$ cat src/rtl/fetch_pkg.sv
// Shared types and constants for the fetch-side queue.
// The ring entry carries the fetch PC, the returned instruction and a filled flag.
package fetch_pkg;

  localparam int XLEN = 32;
  localparam logic [XLEN-1:0] PC_RESET = 32'h0;

  typedef struct packed {
    logic [XLEN-1:0] pc;
    logic [XLEN-1:0] data;
    logic            filled;
  } fetch_entry_t;

endpackage

$ cat src/rtl/fetch_ring.sv
// In-order ring of fetch entries with three pointers: head (oldest), fill (oldest
// unfilled) and tail (next allocation). Pointers carry one extra wrap bit.
module fetch_ring
  import fetch_pkg::*;
#(
  parameter int DEPTH = 4,
  parameter int PTR_W = $clog2(DEPTH)
) (
  input  logic            clk,
  input  logic            rst_n,
  input  logic            clear_i,
  input  logic            alloc_i,
  input  logic [XLEN-1:0] alloc_pc_i,
  input  logic            fill_i,
  input  logic [XLEN-1:0] fill_data_i,
  input  logic            pop_i,
  output fetch_entry_t    head_o,
  output logic [PTR_W:0]  occ_o,
  output logic [PTR_W:0]  unf_o
);

  localparam logic [PTR_W:0] PTR_ONE = 1;
  localparam logic [PTR_W:0] PTR_DEPTH = DEPTH;

  fetch_entry_t entry_q [DEPTH];
  fetch_entry_t entry_d [DEPTH];

  logic [PTR_W:0]   head_q, head_d;
  logic [PTR_W:0]   fill_q, fill_d;
  logic [PTR_W:0]   tail_q, tail_d;
  logic [PTR_W-1:0] head_idx, fill_idx, tail_idx;

  assign head_idx = head_q[PTR_W-1:0];
  assign fill_idx = fill_q[PTR_W-1:0];
  assign tail_idx = tail_q[PTR_W-1:0];

  assign occ_o  = tail_q - head_q;
  assign unf_o  = tail_q - fill_q;
  assign head_o = entry_q[head_idx];

  // Allocation, fill and pop never target the same slot: tail is ahead of fill
  // whenever a fill happens, and pop needs a filled head while fill is unfilled.
  always_comb begin
    entry_d = entry_q;
    head_d  = head_q;
    fill_d  = fill_q;
    tail_d  = tail_q;
    if (clear_i) begin
      head_d = '0;
      fill_d = '0;
      tail_d = '0;
      for (int i = 0; i < DEPTH; i++) begin
        entry_d[i].filled = 1'b0;
      end
    end else begin
      if (alloc_i) begin
        entry_d[tail_idx].pc     = alloc_pc_i;
        entry_d[tail_idx].filled = 1'b0;
        tail_d                   = tail_q + PTR_ONE;
      end
      if (fill_i) begin
        entry_d[fill_idx].data   = fill_data_i;
        entry_d[fill_idx].filled = 1'b1;
        fill_d                   = fill_q + PTR_ONE;
      end
      if (pop_i) begin
        entry_d[head_idx].filled = 1'b0;
        head_d                   = head_q + PTR_ONE;
      end
    end
  end

  always_ff @(posedge clk) begin
    if (!rst_n) begin
      head_q <= '0;
      fill_q <= '0;
      tail_q <= '0;
      for (int i = 0; i < DEPTH; i++) begin
        entry_q[i].pc     <= PC_RESET;
        entry_q[i].data   <= '0;
        entry_q[i].filled <= 1'b0;
      end
    end else begin
      head_q  <= head_d;
      fill_q  <= fill_d;
      tail_q  <= tail_d;
      entry_q <= entry_d;
    end
  end

  a_no_alloc_when_full: assert property (@(posedge clk) disable iff (!rst_n)
    (alloc_i && !clear_i) |-> (occ_o < PTR_DEPTH));
  a_no_fill_when_none: assert property (@(posedge clk) disable iff (!rst_n)
    (fill_i && !clear_i) |-> (unf_o != '0));
  a_no_pop_unfilled: assert property (@(posedge clk) disable iff (!rst_n)
    (pop_i && !clear_i) |-> head_o.filled);

endmodule

$ cat src/rtl/fetch_queue.sv
// Fetch buffer between the PC stage and decode: issues one imem request per PC,
// tracks in-order responses in a ring, and drops stale responses after a redirect.
module fetch_queue
  import fetch_pkg::*;
#(
  parameter int DEPTH = 4
) (
  input  logic            clk,
  input  logic            rst_n,
  input  logic [XLEN-1:0] PC_F,
  input  logic            flush_F,
  output logic            stall_F,
  output logic            imem_req_valid,
  output logic [XLEN-1:0] imem_req_addr,
  input  logic            imem_req_ready,
  input  logic            imem_resp_valid,
  input  logic [XLEN-1:0] imem_resp_data,
  output logic            valid_D,
  output logic [XLEN-1:0] instr_D,
  output logic [XLEN-1:0] PC_D,
  input  logic            ready_D
);

  localparam int PTR_W = $clog2(DEPTH);
  localparam logic [PTR_W+1:0] DEPTH_W = DEPTH;
  localparam logic [PTR_W+1:0] ONE_W   = 1;
  localparam logic [PTR_W:0]   ONE_P   = 1;

  fetch_entry_t     head_entry;
  logic [PTR_W:0]   occ, unf;
  logic [PTR_W:0]   discard_cnt_q, discard_cnt_d;
  logic [PTR_W+1:0] credit_used;
  logic [PTR_W+1:0] owed;
  logic             accept, fill, pop;

  fetch_ring #(
    .DEPTH(DEPTH),
    .PTR_W(PTR_W)
  ) u_ring (
    .clk        (clk),
    .rst_n      (rst_n),
    .clear_i    (flush_F),
    .alloc_i    (accept),
    .alloc_pc_i (PC_F),
    .fill_i     (fill),
    .fill_data_i(imem_resp_data),
    .pop_i      (pop),
    .head_o     (head_entry),
    .occ_o      (occ),
    .unf_o      (unf)
  );

  assign imem_req_addr = PC_F;
  assign valid_D       = head_entry.filled;
  assign instr_D       = head_entry.data;
  assign PC_D          = head_entry.pc;

  // Stale fetches still owe responses, so they consume ring credit until dropped.
  always_comb begin
    credit_used    = {1'b0, occ} + {1'b0, discard_cnt_q};
    imem_req_valid = !flush_F && (credit_used < DEPTH_W);
    accept         = imem_req_valid && imem_req_ready;
    stall_F        = !flush_F && !accept;
    fill           = imem_resp_valid && !flush_F && (discard_cnt_q == '0) && (unf != '0);
    pop            = valid_D && ready_D && !flush_F;
  end

  // On flush every response still owed becomes a discard, minus the one landing now.
  always_comb begin
    owed          = {1'b0, discard_cnt_q} + {1'b0, unf};
    discard_cnt_d = discard_cnt_q;
    if (flush_F) begin
      if (imem_resp_valid && (owed != '0)) begin
        owed = owed - ONE_W;
      end
      discard_cnt_d = owed[PTR_W:0];
    end else if (imem_resp_valid && (discard_cnt_q != '0)) begin
      discard_cnt_d = discard_cnt_q - ONE_P;
    end
  end

  always_ff @(posedge clk) begin
    if (!rst_n) begin
      discard_cnt_q <= '0;
    end else begin
      discard_cnt_q <= discard_cnt_d;
    end
  end

  a_resp_expected: assert property (@(posedge clk) disable iff (!rst_n)
    imem_resp_valid |-> ((discard_cnt_q != '0) || (unf != '0)));
  a_credit_bound: assert property (@(posedge clk) disable iff (!rst_n)
    credit_used <= DEPTH_W);

endmodule

$ cat config.mk
export PLATFORM = asap7
export DESIGN_NAME = fetch_queue
export DESIGN_NICKNAME = d
export VERILOG_FILES = /design/src/rtl/fetch_pkg.sv /design/src/rtl/fetch_ring.sv /design/src/rtl/fetch_queue.sv
export SDC_FILE = /design/constraint.sdc
export NUM_CORES = 1
export LEC_CHECK = 0
export BUFFER_PORTS_ARGS = -buffer_cell BUFx3_ASAP7_75t_R
export CORE_ASPECT_RATIO = 2
export CORE_MARGIN = 2
export CORE_UTILIZATION = 45
export CORNER = TC
export CTS_BUF_LIST = BUFx16f_ASAP7_75t_R
export DETAILED_ROUTE_END_ITERATION = 16
export PLACE_DENSITY = 0.74
export SYNTH_ARGS = -nofsm -noshare
export SYNTH_HDL_FRONTEND = slang
export SYNTH_SLANG_ARGS = --single-unit
$ cat constraint.sdc
# times in ps, capacitances in fF
create_clock -name clk -period 1260 [get_ports clk]
set_clock_uncertainty 10 [all_clocks]
set_input_delay 126 -clock clk [delete_from_list [all_inputs] [get_ports clk]]
set_output_delay 126 -clock clk [all_outputs]
set_load 5 [all_outputs]
# [Yosys cells after proc, flatten, opt, wreduce, memory -nomap -nowiden]
# Index checks and enable logic that the tools add are counted.
[word_totals] elab_cells=83 regBits=272
[classes] magnitude_cmp=7 mux=26 add_sub_neg=9 n_reduce_logical=21 n_bitwise=4
[ops] op="$bwmux W260" n=5
[ops] op="$mux W260" n=5
[ops] op="$demux W65 S2" n=5
[ops] op="$mux W65" n=3
[ops] op="$bmux W65 S2" n=1
[ops] op="$mux W33" n=1
[ops] op="$logic_and A1 B1 Y1" n=13
[ops] op="$add A3 B1 Y3 const B" n=3
[ops] op="$ge A3 B3 Y1 const B" n=3
[ops] op="$lt A3 B1 Y1 const B" n=3
[ops] op="$mux W3" n=3
[ops] op="$not A2 Y3" n=3
[ops] op="$add A3 B3 Y4" n=2
[ops] op="$reduce_bool A3 Y1" n=2
[ops] op="$sub A3 B1 Y3 const B" n=2
[ops] op="$sub A3 B3 Y3" n=2
[ops] op="$lt A4 B3 Y1 const B" n=1
[ops] op="$reduce_bool A4 Y1" n=1
[ops] op="$logic_not A3 Y1" n=1
[ops] op="$mux W1" n=3
[ops] op="$logic_not A1 Y1" n=2
[ops] op="$reduce_bool A2 Y1" n=1
[ops] op="$reduce_or A2 Y1" n=1
[ops] op="$not A1 Y1" n=1

# [Logic depth before layout (Yosys ltp)]
# Gate-level depths: netlist of run 1.
[logic_depth] depth_word=15 mapped_depth=13 mapped_depth_nobuf=8

# [By module]
# From an unflattened synthesis of run 1, not the netlist that was laid out.
[unflattened] cells_unflattened=1711 hier_area_um2=207.532
[modules_own_cells] mod="fetch_ring" cells_per_inst=1625 instances=1 area_per_inst_um2=199.046 seq_area_each_um2=78.440
[modules_own_cells] mod="fetch_queue" cells_per_inst=86 instances=1 area_per_inst_um2=8.486 seq_area_each_um2=0.875

# [Worst setup path before layout of run 1]
# OpenSTA, ideal clock, no wires.
[synth_path] kind="register -> output" start="reg u_ring.head_q[1]" end="out stall_F" arrival_ps=382.6 stages_incl_launch_ff=12 path_buffers=5 t_required_ps=1124.0 path_slack_ps=741.4 path_cell_list="DFFHQNx1 -> BUFx2 -> INVx1 -> BUFx2 -> FAx1 -> XOR2x2 -> OA211x2 -> OA211x2 -> BUFx6f -> BUFx6f -> BUFx6f -> AOI21x1"
[synth_between] elab_chain_cells=7
[synth_rtl] element="start, declared" line="fetch_ring.sv:28" text="logic [PTR_W:0] head_q, head_d;"
[synth_rtl] element="start signal, assigned" line="fetch_ring.sv:75" text="head_q <= '0;"
[synth_rtl] element="start signal, assigned" line="fetch_ring.sv:84" text="head_q <= head_d;"
[synth_rtl] element="$sub A3 B3 Y3" line="fetch_ring.sv:37" text="assign occ_o = tail_q - head_q;"
[synth_rtl] element="$add A3 B3 Y4" line="fetch_queue.sv:60" text="credit_used = {1'b0, occ} + {1'b0, discard_cnt_q};"
[synth_rtl] element="$lt A4 B3 Y1" line="fetch_queue.sv:61" text="imem_req_valid = !flush_F && (credit_used < DEPTH_W);"
[synth_rtl] element="$logic_and A1 B1 Y1" line="fetch_queue.sv:61"
[synth_rtl] element="via imem_req_valid" line="fetch_queue.sv:13" text="output logic imem_req_valid,"
[synth_rtl] element="$logic_and A1 B1 Y1" line="fetch_queue.sv:62" text="accept = imem_req_valid && imem_req_ready;"
[synth_rtl] element="$logic_not A1 Y1" line="fetch_queue.sv:63" text="stall_F = !flush_F && !accept;"
[synth_rtl] element="$logic_and A1 B1 Y1" line="fetch_queue.sv:63"
[synth_rtl] element="end, declared" line="fetch_queue.sv:12" text="output logic stall_F,"
# The timed path passes the listed nets, and every way through them passes these cells.

# [Worst setup path in the final report of run 1]
[layout_path] start="reg u_ring.head_q[1]" end="out stall_F"
[layout_between] elab_chain_cells=7
[layout_rtl] element="$sub A3 B3 Y3" line="fetch_ring.sv:37"
[layout_rtl] element="$add A3 B3 Y4" line="fetch_queue.sv:60"
[layout_rtl] element="$lt A4 B3 Y1" line="fetch_queue.sv:61"
[layout_rtl] element="$logic_and A1 B1 Y1" line="fetch_queue.sv:61"
[layout_rtl] element="$logic_and A1 B1 Y1" line="fetch_queue.sv:62"
[layout_rtl] element="$logic_not A1 Y1" line="fetch_queue.sv:63"
[layout_rtl] element="$logic_and A1 B1 Y1" line="fetch_queue.sv:63"
# Every way passes these cells.

==> results_dict.tcl, run 1 <==
set metrics [dict create \
    drc 0 \
    cp_top_family "buffers and inverters" \
    synth_fp_nets 1642 \
    ys_ff_latch 272 \
    cts_root_buffer "BUFx16f" \
    critPathKind "flip-flop to primary output" \
    combPwrFrac_pct 10.1 \
    dr_wl_m3_microns 2210 \
    path_cells "INVx2 > FAx1 > XOR2x2 > OA211x2 > OA211x2 > AOI21x1 > BUFx3" \
    power.density_nw_per_um2 2350 \
    p_leak_nw 220 \
    fp.dieW_microns 18.8 \
    start_kind "flip-flop" \
    cell_internal_pwr_w 0.000377 \
    cts_setup_buffers 0 \
    wl_m2_microns 1530 \
    worst_pin_slew_ps 279 \
    detailedRoute.firstIterationViolations 392 \
    rsz0062_at_grt "no" \
    layout-drive-gt1-share_pct 37.8 \
    cp.required_ps 1124 \
    htree_num_levels 1 \
    final_util_pct 49.3 \
    vias_per_cell 7.71 \
    hold_viol 0 \
    sw_frac_of_total_pct 23.9 \
    clk_latency_ps 68 \
    pre_cts_ws_ps 471 \
    arrival_ps 679 \
    cts.path.max_buffers 3 \
    post-route-period-util_pct 64.7 \
    grt_max_degree 169 \
    io_pins 169 \
    drtAntennaViolNets 0 \
    ctsHoldBuffers 0 \
    setup_viol 0 \
    holdCritPathClass "flip-flop to flip-flop" \
    nets 1661 \
    slew_headroom_pct 12.8 \
    period_needed_ps 815 \
    antenna-diode-count 0 \
    setup.worst_path.end_class "primary output" \
    hpwl_microns 2620 \
    critical_path.max_stage_delay_ps 154 \
    cts_buffers 15 \
    ys_seq_area_share_pct 40.3 \
    critical_path_peak_fanout 65 \
    first_global_vias 12800 \
    dr_total_vias 14000 \
    grt_pass1_wl_microns 6710 \
    setup_slack_ps 445 \
    cp.buffers_inverters 2 \
    syn_inst 1569 \
    clkPwrFrac_pct 37.0 \
    yosysUniqueCellTypes 30 \
    core_sq_um 428 \
    maxCapViolCount 0 \
    route.m4.wl_microns 474 \
    grt-ovfl-total 0 \
    cpMostUsedCell "OA211x2" \
    dieArea_sq_um 631 \
    status "complete, no violations" \
    fin_tns_setup_ps 0 \
    dieHeight_microns 33.6 \
    cts-resized-gates 0 \
    area_growth_pct 7.17 \
    routed_wl_microns 4330 \
    dr.pass1.iters 6 \
    fin_total_pwr_w 0.000496 \
    critical-path-slowest-cell "INVx2" \
    track_usage_pct 7.98 \
    clock_sinks 272 \
    syn_area_sq_um 197 \
    row_count 108 \
    wl_per_cell_microns 2.39 \
    path_clk_slew_ps 17 \
    fmax_mhz 1230 \
    pwr-share-seq_pct 52.9 \
    drv_slew 0 \
    syn-mean-instance-area_sq_um 0.126 \
    cts_tree "done" \
    p_sw_w 0.000119 \
    gp_congestion 0.533 \
    start_util_pct 46.0 \
    io_buffer_count 168 \
    ir_worst_vdd_mv 1.21 \
    ys_warn_count 1 \
]
[per-layer routing]
metal / GRT usage (%) / part of all wire [%]
M4: 2.51 / 11
M3: 17.1 / 51
M6: 0 / 0
M7: 0 / 0
M2: 17.2 / 35
M5: 1.72 / 2.9
[state kept, by name (all words and copies together), names as in the netlist]
register and cells:
discard_cnt_q 3, u_ring.entry_q 260, u_ring.fill_q 3, u_ring.head_q 3, u_ring.tail_q 3
[path summary, 6_finish.rpt]
| check | slack, ps | end | from | depth (start not counted) |
|---|---|---|---|---|
| worst max-delay path | 445 | stall_F | u_ring.head_q[1] | 7 |
| worst min-delay path | 62 | u_ring.entry_q[0] | u_ring.entry_q[0] | 2 |
| worst max register to register | 447 | u_ring.entry_q[181] | u_ring.head_q[1] | 8 |
| worst min register to register | 62 | u_ring.entry_q[0] | u_ring.entry_q[0] | 2 |
[kinds of logic after synthesis]
family,share of synthesized area [%]
AOI/OAI and AO/OA,33.1
xor gates and xnor gates,0.977
adders and majority gates,0.311
buffers and inverters,11.3
DFF,40.3
and+or+nand+nor,14.0
[cell usage after synthesis, drive strengths merged]
library cell  count  area (sq um)
OA211           325          37.9
DFFHQN          272          79.3
AO21            242          21.2
NAND2           202          17.9
BUF             180          14.6
INV             176          7.70
NOR2             37          3.24
OAI21            36          4.20
OR2              33          2.89
AND2             12          1.05
AND3             12          1.06
XNOR2             8          1.28
AOI21             5         0.583
OR5               5         0.583
AND4              4         0.408
XOR2              4         0.642
AOI211            3         0.525
FA                3         0.612
OR4               3         0.306
OA21              2         0.204
OR3               2         0.175
AO211             1         0.233
AO31              1         0.233
AOI22             1         0.146
[worst register-to-register path, stage by stage, from the launching register on]
cell and delay [ps]:
DFFHQNx3 136, INVx2 156, FAx1 56, XOR2x2 41, OA211x2 32, OA211x2 100, BUFx3 123, AO21x1 115
OA211x2 37
[through the flow]
step	hold WS [ps]	area (sq um)	cells
2_1_floorplan	57.1	197	1569
3_3_place_gp	60.8	205	1786
3_5_place_dp	61.6	205	1786
4_1_cts	61.6	211	1811
5_1_grt	64.3	211	1812
6_report	61.9	211	1812
[layout by cell type (no fill, tap or decap)]
| master | count |
|---|---|
| OR2x2 | 33 |
| NOR2x1 | 37 |
| AO21x1 | 238 |
| XNOR2x2 | 8 |
| OR3x1 | 2 |
| DFFHQNx3 | 1 |
| OR5x1 | 5 |
| AND4x1 | 4 |
| BUFx3 | 179 |
| BUFx16f | 17 |
| XOR2x2 | 4 |
| AOI22x1 | 1 |
| NAND2x2 | 4 |
| BUFx10 | 1 |
| OR4x1 | 3 |
| OA21x2 | 2 |
| INVx3 | 1 |
| NAND2x1 | 198 |
| AOI21x1 | 5 |
| AND3x2 | 1 |
| DFFHQNx1 | 270 |
| FAx1 | 3 |
| AND3x1 | 11 |
| OA211x2 | 325 |
| OAI21x1 | 36 |
| DFFHQNx2 | 1 |
| AO21x2 | 4 |
| INVx1 | 176 |
| BUFx24 | 1 |
| AO31x2 | 1 |
| INVx2 | 7 |
| AND2x2 | 12 |
| AO211x2 | 1 |
| BUFx4 | 1 |
| AOI211x1 | 3 |
[power groups by stage]
| stage | Sequential (W) | Clock [W] | Combinational (W) |
|---|---|---|---|
| floorplan | 0.000271 | 0 | 0.0000368 |
| global placement | 0.000272 | 0 | 0.0000500 |
| detailed placement | 0.000272 | 0 | 0.0000504 |
| CTS | 0.000263 | 0.000185 | 0.0000506 |
| global route | 0.000262 | 0.000192 | 0.0000526 |
| finish | 0.000262 | 0.000183 | 0.0000503 |
[cell type report]
type                            instances  area [sq um]
Timing Repair Buffer                  182          16.4
Tap cell                              216          6.30
Inverter                              176          7.73
Clock buffer                           17          5.45
Clock inverter                          8         0.452
Sequential cell                       272          79.4
Multi-Input combinational cell        941          95.4
Fill cell                            2121           217
No activity file was read; power rests on OpenSTA's default activity.
==> run 2: changes to the inputs <==
PLACE_DENSITY = 0.76   (was 0.74)
clock period = 713 ps   (was 1260 ps; I/O delays follow)
==> results_dict.tcl, run 2 (synthesis results as in run 1) <==
set metrics [dict create \
    status "complete, no violations" \
    cp.required_ps 632 \
    setup.worst_path.end_class "primary output" \
    core_sq_um 428 \
    critical_path.max_stage_delay_ps 86 \
    start_util_pct 46.0 \
    clkPwrFrac_pct 35.9 \
    p_sw_w 0.000212 \
    combPwrFrac_pct 10.3 \
    cts_setup_buffers 0 \
    htree_num_levels 1 \
    rsz0062_at_grt "no" \
    routed_wl_microns 4340 \
    antenna-diode-count 0 \
    ctsHoldBuffers 0 \
    ir_worst_vdd_mv 2.42 \
    ff2ff_setup_slack_ps 195 \
    rr_worst_depth 8 \
    area_growth_pct 7.33 \
    cts_root_buffer "BUFx16f" \
    hold_viol 0 \
    r2r_start "u_ring.head_q[1]" \
    hold_path_end "u_ring.entry_q[29]" \
    clock_sinks 272 \
    cp_top_family "buffers and inverters" \
    layout-drive-gt1-share_pct 38.1 \
    final_cell_mix "OA211x2, DFFHQNx1, AO21x1" \
    cpMostUsedCell "BUFx3" \
    holdCritPathClass "input pin to flip-flop" \
    use_m4_pct 2.60 \
    clk_latency_ps 69 \
    grt_max_degree 151 \
    cts-resized-gates 0 \
    grt-ovfl-total 0 \
    wl_per_cell_microns 2.39 \
    post-route-period-util_pct 84.4 \
    power.density_nw_per_um2 4080 \
    arrival_ps 520 \
    grt_util_m3_pct 17.8 \
    wl_m2_microns 1490 \
    dieHeight_microns 33.6 \
    drv_slew 0 \
    io_pins 169 \
    busiest_layer "M3" \
    path_clk_slew_ps 19 \
    hp-start "imem_resp_data[28]" \
    cell_internal_pwr_w 0.000650 \
    drtAntennaViolNets 0 \
    dieArea_sq_um 631 \
    fin_tns_setup_ps 0 \
    cts.path.max_buffers 3 \
    first_global_vias 13000 \
    fmax_mhz 1660 \
    critPathKind "flip-flop to primary output" \
    grt_pass1_wl_microns 6750 \
    cts_buffers 15 \
    pwr-share-seq_pct 53.8 \
    nets 1665 \
    setup_viol 0 \
    place_area_sq_um 205 \
    row_count 108 \
    path_cells "BUFx3 > XOR2x2 > AOI22x1 > OA211x2 > BUFx3 > AOI21x1 > BUFx3" \
    slew_headroom_pct 7.93 \
    finalNonFillerCells 1816 \
    drc 0 \
    period_needed_ps 602 \
    dr_wl_m3_microns 2270 \
    cts_tree "done" \
    vias_per_cell 7.67 \
    critical_path_peak_fanout 71 \
    hpwl_microns 2680 \
    cp.buffers_inverters 3 \
    p_leak_nw 221 \
    track_usage_pct 8.07 \
    dr.pass1.iters 4 \
    regMostFlops "u_ring.entry_q" \
    start_kind "flip-flop" \
    critical-path-slowest-cell "OA211x2" \
    timing.hold.ws_ps 23.2 \
    dr_total_vias 13900 \
    io_buffer_count 168 \
    largest_register_ff_count 260 \
    fp.dieW_microns 18.8 \
    route.m4.wl_microns 471 \
    sw_frac_of_total_pct 24.6 \
    holdPathStages 2 \
    use_m2_pct 16.8 \
    timing.rr.end "u_ring.entry_q[58]" \
    placedCellCount 1790 \
    final_common_cell "OA211x2" \
    gp_congestion 0.539 \
    maxCapViolCount 0 \
    final_area_sq_um 211 \
    worst_pin_slew_ps 295 \
    detailedRoute.firstIterationViolations 365 \
]
## run 2: cell count changes in the layout (fill, tap and decap cells not counted), sizes merged
cell | previous run | this run
BUF | 199 | 201
INV | 184 | 186
## run 2: worst max-delay path by stage
stage	endpoint	slack (ps)	from	cells past startpoint
after floorplan	stall_F	249	u_ring.head_q[1]	11
after global placement	stall_F	190	u_ring.head_q[0]	7
after detailed placement	stall_F	190	u_ring.head_q[0]	7
after CTS	stall_F	110	u_ring.head_q[0]	7
after global routing	stall_F	87	u_ring.head_q[0]	7
final	stall_F	111	u_ring.head_q[0]	7
## run 2: area by class of cell
cell class | instances | area [sq um]
well taps | 216 | 6.30
fillers | 2130 | 217
inverters | 176 | 7.73
flip-flops and latches | 272 | 79.4
clock inverters | 10 | 0.700
multi-input cells | 941 | 95.4
clock buffers | 15 | 4.81
repair buffers | 186 | 17.1
## run 2: stage by stage
stage          power, W  util (%)  setup WS (ps)
5_1_grt        0.000881      49.4           86.5
3_3_place_gp   0.000568      48.0            190
4_1_cts        0.000867      49.3            110
2_1_floorplan  0.000544         -            249
3_5_place_dp   0.000569      48.0            190
6_report       0.000862      49.4            111
## run 2: power groups by stage
stage	combinational, W	clock (W)	sequential, W
2_1_floorplan	0.0000650	0	0.000479
5_1_grt	0.0000929	0.000325	0.000463
3_3_place_gp	0.0000882	0	0.000480
6_report	0.0000887	0.000309	0.000464
4_1_cts	0.0000892	0.000313	0.000464
3_5_place_dp	0.0000888	0	0.000480
## run 2: worst reg2reg max path, delay by kind of cell, from the launching register on
kind            cells  stage delay, ps
xor+xnor            1              36
buf+inv             2              85
flops               1             108
fa+ha+maj           1              25
compound gates      4             245
## run 2: per-layer routing
metal  vias to the layer above  share of wire (%)
M2                        7670                 34
M4                          82                 11
M6                           0                  0
M3                         789                 52
M7                           -                  0
M1                        5387                  -
M5                           0                2.6
